===== config.mk =====
export PLATFORM = ihp-sg13g2
export DESIGN_NAME = conv_8x32_comp_reduce
export DESIGN_NICKNAME = d
export VERILOG_FILES = /design/src/rtl/conv_8x32_comp_pkg.sv /design/src/rtl/conv_8x32_comp_lane.sv /design/src/rtl/conv_8x32_comp_reduce.sv
export SDC_FILE = /design/constraint.sdc
export NUM_CORES = 1
export LEC_CHECK = 0
export BUFFER_PORTS_ARGS = -buffer_cell sg13g2_buf_2
export CAP_MARGIN = 20
export CELL_PAD_IN_SITES_DETAIL_PLACEMENT = 1
export CELL_PAD_IN_SITES_GLOBAL_PLACEMENT = 1
export CORE_MARGIN = 25
export CORE_UTILIZATION = 33
export DETAILED_ROUTE_END_ITERATION = 10
export PLACE_DENSITY = 0.68
export SLEW_MARGIN = 20
export SYNTH_ARGS = -nofsm -noshare
export SYNTH_HDL_FRONTEND = slang
export SYNTH_SLANG_ARGS = --single-unit

===== constraint.sdc =====
create_clock -name clk -period 3.9 [get_ports clk]
set_input_delay 0.195 -clock clk [delete_from_list [all_inputs] [get_ports clk]]
set_output_delay 0.195 -clock clk [all_outputs]
set_load 0.005 [all_outputs]

===== src/rtl/conv_8x32_comp_pkg.sv =====
// Shared types and the compare rule for the multi-lane min/max reducer.
// Optional per-lane index tracking is enabled with the CONV_COMP_INDEX_EN macro.
package conv_8x32_comp_pkg;

   localparam int CONV_DATA_WIDTH = 8;
   localparam int CONV_LANES      = 4;
   localparam int CONV_DEPTH      = 32;

   typedef enum logic [1:0] {
      IDLE = 2'd0,
      ACC  = 2'd1,
      HOLD = 2'd2
   } state_t;

   typedef enum logic {
      CMP_MIN = 1'b0,
      CMP_MAX = 1'b1
   } cmp_mode_t;

   // True when a is strictly better than b; equality never wins, so ties keep the earlier beat.
   function automatic logic better(input logic [CONV_DATA_WIDTH-1:0] a,
                                   input logic [CONV_DATA_WIDTH-1:0] b,
                                   input cmp_mode_t                  mode,
                                   input logic                       signed_en);
      logic gt;
      logic lt;
      if (signed_en) begin
         gt = ($signed(a) > $signed(b));
         lt = ($signed(a) < $signed(b));
      end else begin
         gt = (a > b);
         lt = (a < b);
      end
      return (mode == CMP_MAX) ? gt : lt;
   endfunction

endpackage


===== src/rtl/conv_8x32_comp_lane.sv =====
// One reduction lane: holds the running extreme value (and, with CONV_COMP_INDEX_EN,
// the beat index where it was seen) and updates it on each accepted beat.
module conv_8x32_comp_lane
   import conv_8x32_comp_pkg::*;
#(
   parameter int DATA_WIDTH = CONV_DATA_WIDTH
`ifdef CONV_COMP_INDEX_EN
   ,
   parameter int IDX_W      = $clog2(CONV_DEPTH)
`endif
) (
   input  logic                  clk,
   input  logic                  rst_n,
   input  logic                  load,
   input  logic                  upd,
   input  logic                  mode_max,
   input  logic                  signed_en,
   input  logic [DATA_WIDTH-1:0] din,
`ifdef CONV_COMP_INDEX_EN
   input  logic [IDX_W-1:0]      idx_in,
   output logic [IDX_W-1:0]      idx_out,
`endif
   output logic [DATA_WIDTH-1:0] val_out
);

   logic [DATA_WIDTH-1:0] val_q, val_d;
   logic                  take;

   always_comb begin
      take  = load | (upd & better(din, val_q, cmp_mode_t'(mode_max), signed_en));
      val_d = val_q;
      if (take) begin
         val_d = din;
      end
   end

   always_ff @(posedge clk) begin
      if (!rst_n) begin
         val_q <= '0;
      end else begin
         val_q <= val_d;
      end
   end

   assign val_out = val_q;

`ifdef CONV_COMP_INDEX_EN
   logic [IDX_W-1:0] idx_q, idx_d;

   always_comb begin
      idx_d = idx_q;
      if (take) begin
         idx_d = idx_in;
      end
   end

   always_ff @(posedge clk) begin
      if (!rst_n) begin
         idx_q <= '0;
      end else begin
         idx_q <= idx_d;
      end
   end

   assign idx_out = idx_q;
`endif

endmodule


===== src/rtl/conv_8x32_comp_reduce.sv =====
// Streaming multi-lane min/max reducer: one result per frame of LANES-wide beats.
// Define CONV_COMP_INDEX_EN to add per-lane winning-beat indices on m_idx.
module conv_8x32_comp_reduce
   import conv_8x32_comp_pkg::*;
#(
   parameter  int DATA_WIDTH = CONV_DATA_WIDTH,
   parameter  int LANES      = CONV_LANES,
   parameter  int DEPTH      = CONV_DEPTH,
   localparam int IDX_W      = $clog2(DEPTH)
) (
   input  logic                        clk,
   input  logic                        rst_n,
   input  logic                        s_valid,
   output logic                        s_ready,
   input  logic [LANES*DATA_WIDTH-1:0] s_data,
   input  logic                        s_last,
   input  logic                        cfg_max,
   input  logic                        cfg_signed,
   output logic                        m_valid,
   input  logic                        m_ready,
   output logic [LANES*DATA_WIDTH-1:0] m_data,
`ifdef CONV_COMP_INDEX_EN
   output logic [LANES*IDX_W-1:0]      m_idx,
`endif
   output logic                        m_ovf
);

   // Handshake: a beat transfers on a clk edge where s_valid & s_ready, a result
   // on an edge where m_valid & m_ready; neither valid may depend on its ready.
   state_t           state_q, state_d;
   logic             ready_q, ready_d;
   logic [IDX_W-1:0] cnt_q, cnt_d;
   logic             ovf_q, ovf_d;
   cmp_mode_t        mode_q, mode_d;
   logic             signed_q, signed_d;

   logic             accept;
   logic             first;
   logic             upd;
   logic             sat;
   logic [IDX_W-1:0] idx_cur;

   always_comb begin
      state_d  = state_q;
      cnt_d    = cnt_q;
      ovf_d    = ovf_q;
      mode_d   = mode_q;
      signed_d = signed_q;

      accept  = s_valid & ready_q;
      first   = accept & (state_q == IDLE);
      upd     = accept & (state_q == ACC);
      // The first beat of a frame is always index 0, whatever the counter holds.
      idx_cur = (state_q == IDLE) ? '0 : cnt_q;
      sat     = (idx_cur == IDX_W'(DEPTH - 1));

      if (accept) begin
         cnt_d = sat ? idx_cur : idx_cur + 1'b1;
      end

      // A saturated-index beat that is not last means the frame has more than DEPTH beats.
      if (first) begin
         mode_d   = cmp_mode_t'(cfg_max);
         signed_d = cfg_signed;
         ovf_d    = sat & ~s_last;
      end else if (upd) begin
         ovf_d = ovf_q | (sat & ~s_last);
      end

      case (state_q)
         IDLE: if (accept) state_d = s_last ? HOLD : ACC;
         ACC:  if (accept && s_last) state_d = HOLD;
         HOLD: if (m_ready) state_d = IDLE;
         default: state_d = IDLE;
      endcase

      ready_d = (state_d != HOLD);
   end

   always_ff @(posedge clk) begin
      if (!rst_n) begin
         state_q  <= IDLE;
         ready_q  <= 1'b0;
         cnt_q    <= '0;
         ovf_q    <= 1'b0;
         mode_q   <= CMP_MIN;
         signed_q <= 1'b0;
      end else begin
         state_q  <= state_d;
         ready_q  <= ready_d;
         cnt_q    <= cnt_d;
         ovf_q    <= ovf_d;
         mode_q   <= mode_d;
         signed_q <= signed_d;
      end
   end

   assign s_ready = ready_q;
   assign m_valid = (state_q == HOLD);
   assign m_ovf   = ovf_q;

   for (genvar k = 0; k < LANES; k++) begin : g_lane
      conv_8x32_comp_lane #(
         .DATA_WIDTH (DATA_WIDTH)
`ifdef CONV_COMP_INDEX_EN
         ,
         .IDX_W      (IDX_W)
`endif
      ) u_lane (
         .clk       (clk),
         .rst_n     (rst_n),
         .load      (first),
         .upd       (upd),
         .mode_max  (mode_q == CMP_MAX),
         .signed_en (signed_q),
         .din       (s_data[k*DATA_WIDTH +: DATA_WIDTH]),
`ifdef CONV_COMP_INDEX_EN
         .idx_in    (idx_cur),
         .idx_out   (m_idx[k*IDX_W +: IDX_W]),
`endif
         .val_out   (m_data[k*DATA_WIDTH +: DATA_WIDTH])
      );
   end

endmodule


==> impl_metrics.py, run 1 <==
metrics = {
    "outcome": {
        "result_of_the_run": "complete, no violations",
    },
    "worst_setup_path": {
        "crit_start": "g_lane[0].u_lane.val_out[7]",
        "crit_fanout": 8,
        "critical_path.max_stage_delay_ns": 0.24,
        "timing.critical_path.slowest_stage_cell": "dfrbpq_1",
        "rr_startpoint": "g_lane[0].u_lane.val_out[7]",
        "cp_data_arrival_time_ns": 1.70,
        "setup_cp_type": "flip-flop to flip-flop",
        "endpoint": "g_lane[0].u_lane.val_out[4]",
        "crit_cells": 7,
        "timing.critical_path.buf_inv": 0,
        "required_ns": 4.01,
        "end_kind": "flip-flop",
        "cp_top_family": "simple AND/OR/NAND/NOR gates",
        "reg2reg_to": "g_lane[0].u_lane.val_out[4]",
        "startpoint_type": "flip-flop",
        "crit_chain": "xnor2_1 -> and4_1 -> nand4_1 -> and3_1 -> a221oi_1 -> a21oi_2 -> mux2_1",
        "reg2reg_setup_slack_ns": 2.31,
        "worst_r2r_path_depth": 7,
    },
    "pwr": {
        "pwr-share-clk_pct": 19.9,
        "p_total_mw": 0.987,
        "share_comb_of_total_power_pct": 15.4,
        "net_load_switching_power_mw": 0.196,
        "sw_frac_of_total_pct": 19.9,
        "vdd_ir_drop_max_mv": 2.41,
        "leakagePower_nw": 574,
        "seqPwrFrac_pct": 64.7,
        "internal_power_mw": 0.790,
        "power-per-cell-area_nw_per_um2": 151,
    },
    "logic_synthesis": {
        "synth_area_sq_um": 5520,
        "synth.largest_area_cell": "dfrbpq_1",
        "warnings_synthesis": 1,
        "yosysTopAreaCellShare_pct": 38.1,
        "syn_area_per_cell_sq_um": 15.6,
        "ys_types": 30,
        "post_synth_main_area_contributors": "dfrbpq_1 (38%), mux2_1 (11%), and2_1 (9.7%), xnor2_1 (6.0%), nor2b_1 (5.4%)",
        "synth_seq_area_share_pct": 38.1,
        "synth.ff_latch_count": 43,
        "synthCells": 354,
    },
    "layout": {
        "mostFrequentLayoutCell": "buf_2",
        "antenna_cells": 0,
        "nNetsFinal": 521,
        "post_route_cells_drive_above_1_share_pct": 17.9,
        "stdcell_count": 485,
        "syn2layout_area_growth_pct": 18.3,
        "regArea_sq_um": 2110,
        "final_design_area_no_fill_sq_um": 6540,
        "fill_cells": 1182,
        "multiInputGateArea_sq_um": 3120,
        "layout_common_cells": "buf_2 (73), and2_1 (59), dfrbpq_1 (43), tiehi (43), mux2_1 (34)",
    },
    "routing": {
        "drt_pre_antenna_iters": 6,
        "routedWlPerCell_um": 25.6,
        "post-route-drc-count": 0,
        "post_drt_via_cell_ratio": 5.36,
        "drt_iter0_markers": 148,
        "dr_total_vias": 2601,
        "postRouteAntennaNets": 0,
        "metal4_wirelength_um": 105,
        "wl_metal2_mm": 7.03,
        "metal3_length_mm": 5.29,
        "postRouteWirelength_mm": 12.4,
    },
    "grt": {
        "antenna_found_initial": 0,
        "grt_start_max_net_pins": 9,
        "first_pass_grt_wire_length_mm": 19.3,
        "globalRouteOverflowTotal": 0,
        "grt_pass1_vias": 2908,
        "groute.usage.overall_pct": 5.42,
    },
    "timing": {
        "period_needed_ns": 1.59,
        "timing.final.max_slew_violations": 0,
        "rsz0062_at_grt": "false",
        "fanout_violations": 0,
        "timing.slew.headroom_pct": 86.6,
        "maxClockFrequency_mhz": 627,
        "period_share_pct": 40.9,
        "finalSetupViolations": 0,
        "timing_worst_slew_pin_value_ns": 0.336,
        "final-hold-violation-count": 0,
        "finalSetupTns_ns": 0,
        "finalClockSkew_ns": 0.00465,
    },
    "placement": {
        "placed_cells_incl_taps": 471,
        "detailed_place.area_sq_um": 6380,
        "io_buffers": 73,
        "gp_congestion": 0.502,
        "dpl.hpwl_mm": 10.2,
    },
    "floorplanning": {
        "die_w_um": 179,
        "dieHeight_um": 179,
        "start_util_pct": 34.4,
        "nWellTaps": 0,
        "die_outline_area_sq_um": 32200,
        "number_of_top_level_design_ports": 74,
        "num_rows": 33,
        "floorplan.core_area_sq_um": 16000,
    },
    "clock_network": {
        "cts_hold_buf": 0,
        "clock_tree.root_cell": "buf_4",
        "numCtsBuffers": 9,
        "cts_htree_levels": 3,
        "clock_sinks": 43,
        "worstSkewPairLatency_ns": 0.23,
        "cts_resized": 0,
        "clock_tree.buffer_depth": 2,
        "clock_input_transition_at_the_sequential_cells_of_the_worst_setup_and_hold_paths_ns": 0.05,
        "postCtsSetupRepairBufs": 0,
        "cts_tree": "built",
    },
    "job": {
        "max-cap-violations": 0,
    },
    "min_path": {
        "hold_class": "input port to flip-flop",
    },
}
[cell type report]
type / instances / area share [%]
repair buffers: 86 / 11.6
clock inverters: 5 / 0.416
inverters: 14 / 1.19
tie cells: 43 / 4.78
flip-flops and latches: 43 / 32.2
multi-input cells: 285 / 47.8
clock buffers: 9 / 2.00
[state kept, by name, indices dropped and copies added (netlist names)]
signal / cells
g_lane.u_lane.val_out: 32
cnt_q: 5
s_ready: 1
signed_q: 1
mode_q: 1
state_q: 2
m_ovf: 1
[logic make-up after synthesis]
logic type                synth area share, %
muxes                                    11.2
DFF                                      38.1
other                                   0.131
AOI/OAI and AO/OA                        10.1
buffers and inverters                    5.16
and+or+nand+nor                          28.7
xor gates and xnor gates                 6.57
[worst reg2reg max path: stages, from the launching register on]
cell,delay (ns)
dfrbpq_1,0.24
xnor2_1,0.15
and4_1,0.21
nand4_1,0.13
and3_1,0.13
a221oi_1,0.18
a21oi_2,0.24
mux2_1,0.20
[stage by stage]
stage | util (%) | hold WS [ns] | setup WS, ns
final | 40.7 | 0.155 | 2.31
after global routing | 40.7 | 0.127 | 2.15
after CTS | 40.7 | 0.141 | 2.27
after detailed placement | 39.7 | 0.313 | 2.27
after global placement | 39.7 | 0.299 | 2.34
after floorplan | - | 0.280 | 2.55
[worst min-delay path by stage]
stage / startpoint / endpoint / slack, ns / depth (start not counted)
finish: cfg_max / mode_q / 0.16 / 3
global route: cfg_max / mode_q / 0.13 / 3
CTS: cfg_max / mode_q / 0.14 / 3
detailed placement: m_ovf / m_ovf / 0.31 / 2
global placement: m_ovf / m_ovf / 0.30 / 2
floorplan: state_q[1] / state_q[0] / 0.28 / 1
[power by group through the flow]
stage                     clock [mW]  sequential [mW]  combinational, mW
after floorplan                    0            0.643              0.104
after global placement             0            0.646              0.151
after detailed placement           0            0.647              0.154
after CTS                      0.206            0.639              0.155
after global routing           0.226            0.641              0.172
final                          0.196            0.638              0.152
[metal layers]
metal	vias to the layer above	share of wire [%]	GRT usage [%]
Metal4	0	0.85	0
Metal1	1461	-	-
Metal3	16	43	8.42
Metal2	1124	57	13.9
Metal5	-	0	0
[Yosys cell counts (all sizes together)]
library cell / instances
a221oi: 11
and3: 5
mux2: 34
and4: 3
nand3: 2
a22oi: 6
xor2: 2
dlygate4sd2: 1
a21oi: 12
nor4: 4
nand2: 8
xnor2: 23
dfrbpq: 43
and2: 59
nand4: 6
nor2b: 33
nor3: 5
nor2: 25
o21ai: 23
nand2b: 17
or2: 6
tiehi: 1
or3: 1
inv: 14
buf: 10
No activity file was read; power rests on OpenSTA's default activity.
==> run 2, diff against run 1 <==
==> constraint.sdc (replaced) <==
create_clock -name clk -period 1.52 [get_ports clk]
set_input_delay 0.076 -clock clk [delete_from_list [all_inputs] [get_ports clk]]
set_output_delay 0.076 -clock clk [all_outputs]
set_load 0.005 [all_outputs]
==> run 2 against run 1 <==
Die area unchanged. Total power rose to 2.6 times the previous value. Register-to-register slack worse by 2.2 ns. Highest routed layer unchanged.
==> impl_metrics.py, run 2 (synthesis gave the netlist of run 1 again) <==
metrics = {
    "routing": {
        "drt_iter0_markers": 145,
        "routedWlPerCell_um": 24.6,
        "postRouteWirelength_mm": 12.4,
        "dr_total_vias": 2651,
        "metal3_length_mm": 5.37,
        "wl_metal2_mm": 6.94,
        "post_drt_via_cell_ratio": 5.26,
        "drt_pre_antenna_iters": 4,
        "post-route-drc-count": 0,
        "metal4_wirelength_um": 105,
        "postRouteAntennaNets": 0,
    },
    "clock_network": {
        "worstSkewPairLatency_ns": 0.24,
        "clock_tree.buffer_depth": 2,
        "numCtsBuffers": 9,
        "clock_sinks": 43,
        "cts_htree_levels": 3,
        "clock_input_transition_at_the_sequential_cells_of_the_worst_setup_and_hold_paths_ns": 0.05,
        "clock_tree.root_cell": "buf_4",
        "cts_tree": "built",
    },
    "layout": {
        "post_route_cells_drive_above_1_share_pct": 19.0,
        "layout_common_cells": "buf_2 (75), and2_1 (59), tiehi (43), dfrbpq_1 (40), mux2_1 (34)",
        "fill_cells": 1195,
        "syn2layout_area_growth_pct": 21.9,
        "largest_register_ff_count": 32,
        "regArea_sq_um": 2110,
        "antenna_cells": 0,
        "mostFrequentLayoutCell": "buf_2",
        "multiInputGateArea_sq_um": 3130,
        "nNetsFinal": 540,
        "utilization_after_layout_pct": 42.0,
    },
    "timing": {
        "timing.final.max_slew_violations": 0,
        "finalClockSkew_ns": 0.00578,
        "period_needed_ns": 1.44,
        "whs_ns": 0.0203,
        "fanout_violations": 0,
        "period_share_pct": 94.5,
        "timing.slew.headroom_pct": 89.0,
        "maxClockFrequency_mhz": 696,
        "finalSetupViolations": 0,
        "final-hold-violation-count": 0,
        "finalSetupTns_ns": 0,
        "timing_worst_slew_pin_value_ns": 0.277,
    },
    "worst_setup_path": {
        "required_ns": 1.64,
        "cp_data_arrival_time_ns": 1.56,
        "crit_start": "g_lane[1].u_lane.val_out[7]",
        "crit_fanout": 8,
        "worst_r2r_path_depth": 8,
        "end_kind": "flip-flop",
        "setup_cp_type": "flip-flop to flip-flop",
        "reg2reg_setup_slack_ns": 0.08,
        "endpoint": "g_lane[1].u_lane.val_out[4]",
        "startpoint_type": "flip-flop",
        "reg2reg_to": "g_lane[1].u_lane.val_out[4]",
        "rr_startpoint": "g_lane[1].u_lane.val_out[7]",
    },
    "floorplanning": {
        "die_outline_area_sq_um": 32200,
        "number_of_top_level_design_ports": 74,
        "num_rows": 33,
        "dieHeight_um": 179,
        "nWellTaps": 0,
        "start_util_pct": 34.4,
        "floorplan.core_area_sq_um": 16000,
        "die_w_um": 179,
    },
    "pwr": {
        "p_total_mw": 2.56,
        "vdd_ir_drop_max_mv": 4.34,
        "power-per-cell-area_nw_per_um2": 380,
        "leakagePower_nw": 561,
    },
    "job": {
        "max-cap-violations": 0,
    },
    "min_path": {
        "worstHoldStart": "cfg_signed",
        "hold_class": "input port to flip-flop",
    },
    "grt": {
        "grt_pass1_vias": 2966,
        "globalRouteOverflowTotal": 0,
        "grt_start_max_net_pins": 9,
        "first_pass_grt_wire_length_mm": 19.4,
        "groute.usage.overall_pct": 5.40,
        "antenna_found_initial": 0,
    },
    "placement": {
        "io_buffers": 73,
        "gp_congestion": 0.503,
        "dpl.hpwl_mm": 10.1,
    },
    "outcome": {
        "result_of_the_run": "complete, no violations",
    },
}
-- run 2: cell types whose count changed in the layout (fill, tap and decap cells not counted) --
cell           change
nor2b_1            -1
buf_4              +1
buf_2              +2
buf_1             +13
buf_8              +2
dfrbpq_1           -3
nor2b_2            +1
dlygate4sd3_1      +1
dfrbpq_2           +3
-- run 2: per-stage QoR --
stage / worst slack, ns / cell area (sq um) / cells
final: 0.0833 / 6740 / 504
after global routing: -0.0105 / 6740 / 504
after CTS: 0.00276 / 6650 / 499
after detailed placement: 0.0270 / 6500 / 485
after global placement: 0.0604 / 6500 / 485
after floorplan: 0.174 / 5830 / 396
-- run 2: worst min path at each step --
| stage | end | slack, ns | cells past startpoint |
|---|---|---|---|
| 2_1_floorplan | mode_q | 0.18 | 2 |
| 3_3_place_gp | mode_q | 0.26 | 3 |
| 3_5_place_dp | mode_q | 0.26 | 3 |
| 4_1_cts | mode_q | 0.008 | 3 |
| 5_1_grt | signed_q | 0.004 | 3 |
| 6_report | signed_q | 0.02 | 3 |
-- run 2: metal layers --
layer	part of all wire, %	track usage [%]	vias to the layer above
Metal1	-	-	1493
Metal2	56	13.6	1128
Metal3	43	8.59	30
Metal4	0.85	0	0
Metal5	0	0	-
-- run 2: final cells by class --
| type | instances | share of cell area (%) |
|---|---|---|
| multi-input combinational | 285 | 46.4 |
| sequential | 43 | 31.4 |
| timing repair buffer | 105 | 14.1 |
| tie | 43 | 4.63 |
| clock buffer | 9 | 1.94 |
| inverter | 14 | 1.16 |
| clock inverter | 5 | 0.404 |
-- run 2: power breakdown --
| group | switching [mW] | internal [mW] |
|---|---|---|
| Clock | 0.285 | 0.228 |
| Sequential | 0.0396 | 1.60 |
| Combinational | 0.192 | 0.219 |
-- run 2: timing repair --
action / 4_1_cts / 5_1_grt
hold buffers: 0 / 1
resized for setup: 0 / 6
setup buffers: 0 / 4
pin swaps: 1 / 4
endpoints found under the hold margin: 0 / 1
setup endpoints to repair: 2 / 31
-- run 2: worst max-delay path, cell delays in order, from the launching register on --
cell and delay, ns:
dfrbpq_1 0.20, xnor2_1 0.13, and4_1 0.22, nand4_1 0.13, and3_1 0.12, a221oi_1 0.17, a21oi_2 0.09, buf_4 0.12
mux2_1 0.14
==> run 3, diff against run 2 <==
--- a/config.mk
+++ b/config.mk
@@ -12,6 +12,7 @@
 export CORE_MARGIN = 25
 export CORE_UTILIZATION = 33
 export DETAILED_ROUTE_END_ITERATION = 10
+export GPL_TIMING_DRIVEN = 0
 export PLACE_DENSITY = 0.68
 export SLEW_MARGIN = 20
 export SYNTH_ARGS = -nofsm -noshare
==> run 3 against run 2 <==
Utilization is 1.4 points higher. Total power is 1.8% higher. Largest cell class unchanged. Register-to-register slack lost 0.02 ns. Critical endpoint is now g_lane[1].u_lane.val_out[1]. Final area grew 3.4%. Non-clock buffer count increased by 7. First-iteration DRC count is 14% lower. Clock skew decreased by 0.0031 ns. Clock-buffer cell count stayed put. Highest routed layer unchanged. Worst hold slack better by 0.0089 ns. Sequential power barely moved.
==> impl_metrics.py, run 3 (synthesis gave the netlist of run 1 again) <==
metrics = {
    "timing": {
        "fanout_violations": 0,
        "fin_ws_ns": 0.0604,
        "final-hold-violation-count": 0,
        "period_needed_ns": 1.46,
        "finalSetupViolations": 0,
        "timing.slew.headroom_pct": 89.8,
        "period_share_pct": 96.0,
        "maxClockFrequency_mhz": 685,
        "finalClockSkew_ns": 0.00272,
        "timing_worst_slew_pin_value_ns": 0.255,
        "timing.final.max_slew_violations": 0,
        "rsz0062_at_grt": "true",
    },
    "pwr": {
        "sw_frac_of_total_pct": 20.5,
        "internal_power_mw": 2.07,
        "seqPwrFrac_pct": 62.9,
        "vdd_ir_drop_max_mv": 3.81,
        "share_comb_of_total_power_pct": 17.4,
        "power-per-cell-area_nw_per_um2": 374,
        "pwr-share-clk_pct": 19.8,
        "leakagePower_nw": 551,
        "net_load_switching_power_mw": 0.534,
    },
    "grt": {
        "antenna_found_initial": 0,
        "metal3_usage_pct": 9.32,
        "global_route.peak_usage_layer": "Metal2",
        "globalRouteOverflowTotal": 0,
        "grt_pass1_vias": 2969,
        "grt_start_max_net_pins": 9,
        "grt_util_metal2_pct": 14.3,
        "gr-usage-metal4_pct": 0.170,
        "first_pass_grt_wire_length_mm": 20.5,
        "groute.usage.overall_pct": 5.81,
    },
    "clock_network": {
        "cts_htree_levels": 3,
        "clock_tree.root_cell": "buf_4",
        "clock_sinks": 43,
        "worstSkewPairLatency_ns": 0.23,
        "cts_tree": "built",
        "clock_input_transition_at_the_sequential_cells_of_the_worst_setup_and_hold_paths_ns": 0.05,
        "numCtsBuffers": 9,
        "clock_tree.buffer_depth": 2,
    },
    "layout": {
        "antenna_cells": 0,
        "mostFrequentLayoutCell": "buf_2",
        "largest_register_ff_count": 32,
        "layout_common_cells": "buf_2 (73), and2_1 (59), tiehi (43), mux2_1 (34), dfrbpq_1 (34)",
        "syn2layout_area_growth_pct": 26.1,
        "post_route_cells_drive_above_1_share_pct": 22.1,
        "nNetsFinal": 547,
        "utilization_after_layout_pct": 43.4,
    },
    "outcome": {
        "result_of_the_run": "complete, no violations",
    },
    "min_path": {
        "hold_class": "input port to flip-flop",
        "timing.hold.worst_path_depth": 3,
    },
    "routing": {
        "post_drt_via_cell_ratio": 5.41,
        "post-route-drc-count": 0,
        "dr_total_vias": 2767,
        "drt_iter0_markers": 124,
        "drt_pre_antenna_iters": 4,
        "postRouteWirelength_mm": 13.6,
        "routedWlPerCell_um": 26.5,
        "postRouteAntennaNets": 0,
    },
    "floorplanning": {
        "dieHeight_um": 179,
        "floorplan.core_area_sq_um": 16000,
        "nWellTaps": 0,
        "die_outline_area_sq_um": 32200,
        "number_of_top_level_design_ports": 74,
        "num_rows": 33,
        "start_util_pct": 34.4,
        "die_w_um": 179,
    },
    "worst_setup_path": {
        "setup_cp_type": "flip-flop to flip-flop",
        "startpoint_type": "flip-flop",
        "crit_fanout": 5,
        "required_ns": 1.64,
        "cp_data_arrival_time_ns": 1.58,
        "end_kind": "flip-flop",
        "worst_r2r_path_depth": 8,
    },
    "placement": {
        "gp_congestion": 0.502,
        "io_buffers": 72,
        "dpl.hpwl_mm": 10.9,
        "place_worst_setup_slack_ns": -0.165,
    },
    "job": {
        "max-cap-violations": 0,
    },
}
## run 3: cell count changes in the layout (fill, tap and decap cells not counted), sizes merged
cell and change:
dlygate4sd3 -1, dlygate4sd2 +1, buf +7
## run 3: worst paths after layout
path / startpoint / end / slack [ns]
max: g_lane[1].u_lane.val_out[7] / g_lane[1].u_lane.val_out[1] / 0.06
min: cfg_max / mode_q / 0.03
max reg2reg: g_lane[1].u_lane.val_out[7] / g_lane[1].u_lane.val_out[1] / 0.06
min reg2reg: m_ovf / m_ovf / 0.31
## run 3: what timing repair did
| item | CTS | global route |
|---|---|---|
| setup buffers | 10 | 9 |
| cloned | 0 | 0 |
| pin swaps | 4 | 12 |
| setup endpoints to repair | 32 | 32 |
| hold buffers | 0 | 0 |
| resized for setup | 2 | 12 |
## run 3: metal layers
layer | routed length (um) | share of wire [%]
Metal5 | 0 | 0
Metal4 | 165 | 1.2
Metal3 | 5980 | 44
Metal2 | 7410 | 55
## run 3: area by class of cell
| class | count | area [sq um] |
|---|---|---|
| multi-input cells | 285 | 3140 |
| tie cells | 43 | 312 |
| inverters | 14 | 78.0 |
| clock inverters | 5 | 27.2 |
| fillers | 1185 | 9080 |
| plain buffers | 11 | 207 |
| clock buffers | 9 | 131 |
| flip-flops and latches | 43 | 2120 |
| repair buffers | 101 | 947 |
## run 3: through the flow
step / TNS, ns / hold WS [ns] / instance area (sq um) / power [mW] / cells
2_1_floorplan: 0 / 0.178 / 5830 / 1.92 / 396
3_3_place_gp: -0.595 / 0.263 / 6480 / 2.06 / 468
3_5_place_dp: -2.95 / 0.271 / 6560 / 2.08 / 479
4_1_cts: 0 / 0.0143 / 6850 / 2.63 / 503
5_1_grt: -0.108 / 0.0147 / 6970 / 2.74 / 511
6_report: 0 / 0.0292 / 6970 / 2.61 / 511
## run 3: worst max-delay path: stages, from the launching register on
cell and delay, ns:
dfrbpq_2 0.22, xnor2_1 0.12, and4_1 0.17, nand4_1 0.14, and3_1 0.13, a221oi_1 0.19
a21oi_2 0.13, buf_8 0.11, mux2_1 0.13
## run 3: power by group through the flow
stage                     Clock, mW  Sequential (mW)  Combinational [mW]
after global placement            0             1.65               0.407
after floorplan                   0             1.65               0.268
final                         0.516             1.64               0.453
after detailed placement          0             1.66               0.426
after CTS                     0.548             1.64               0.445
after global routing          0.589             1.64               0.505
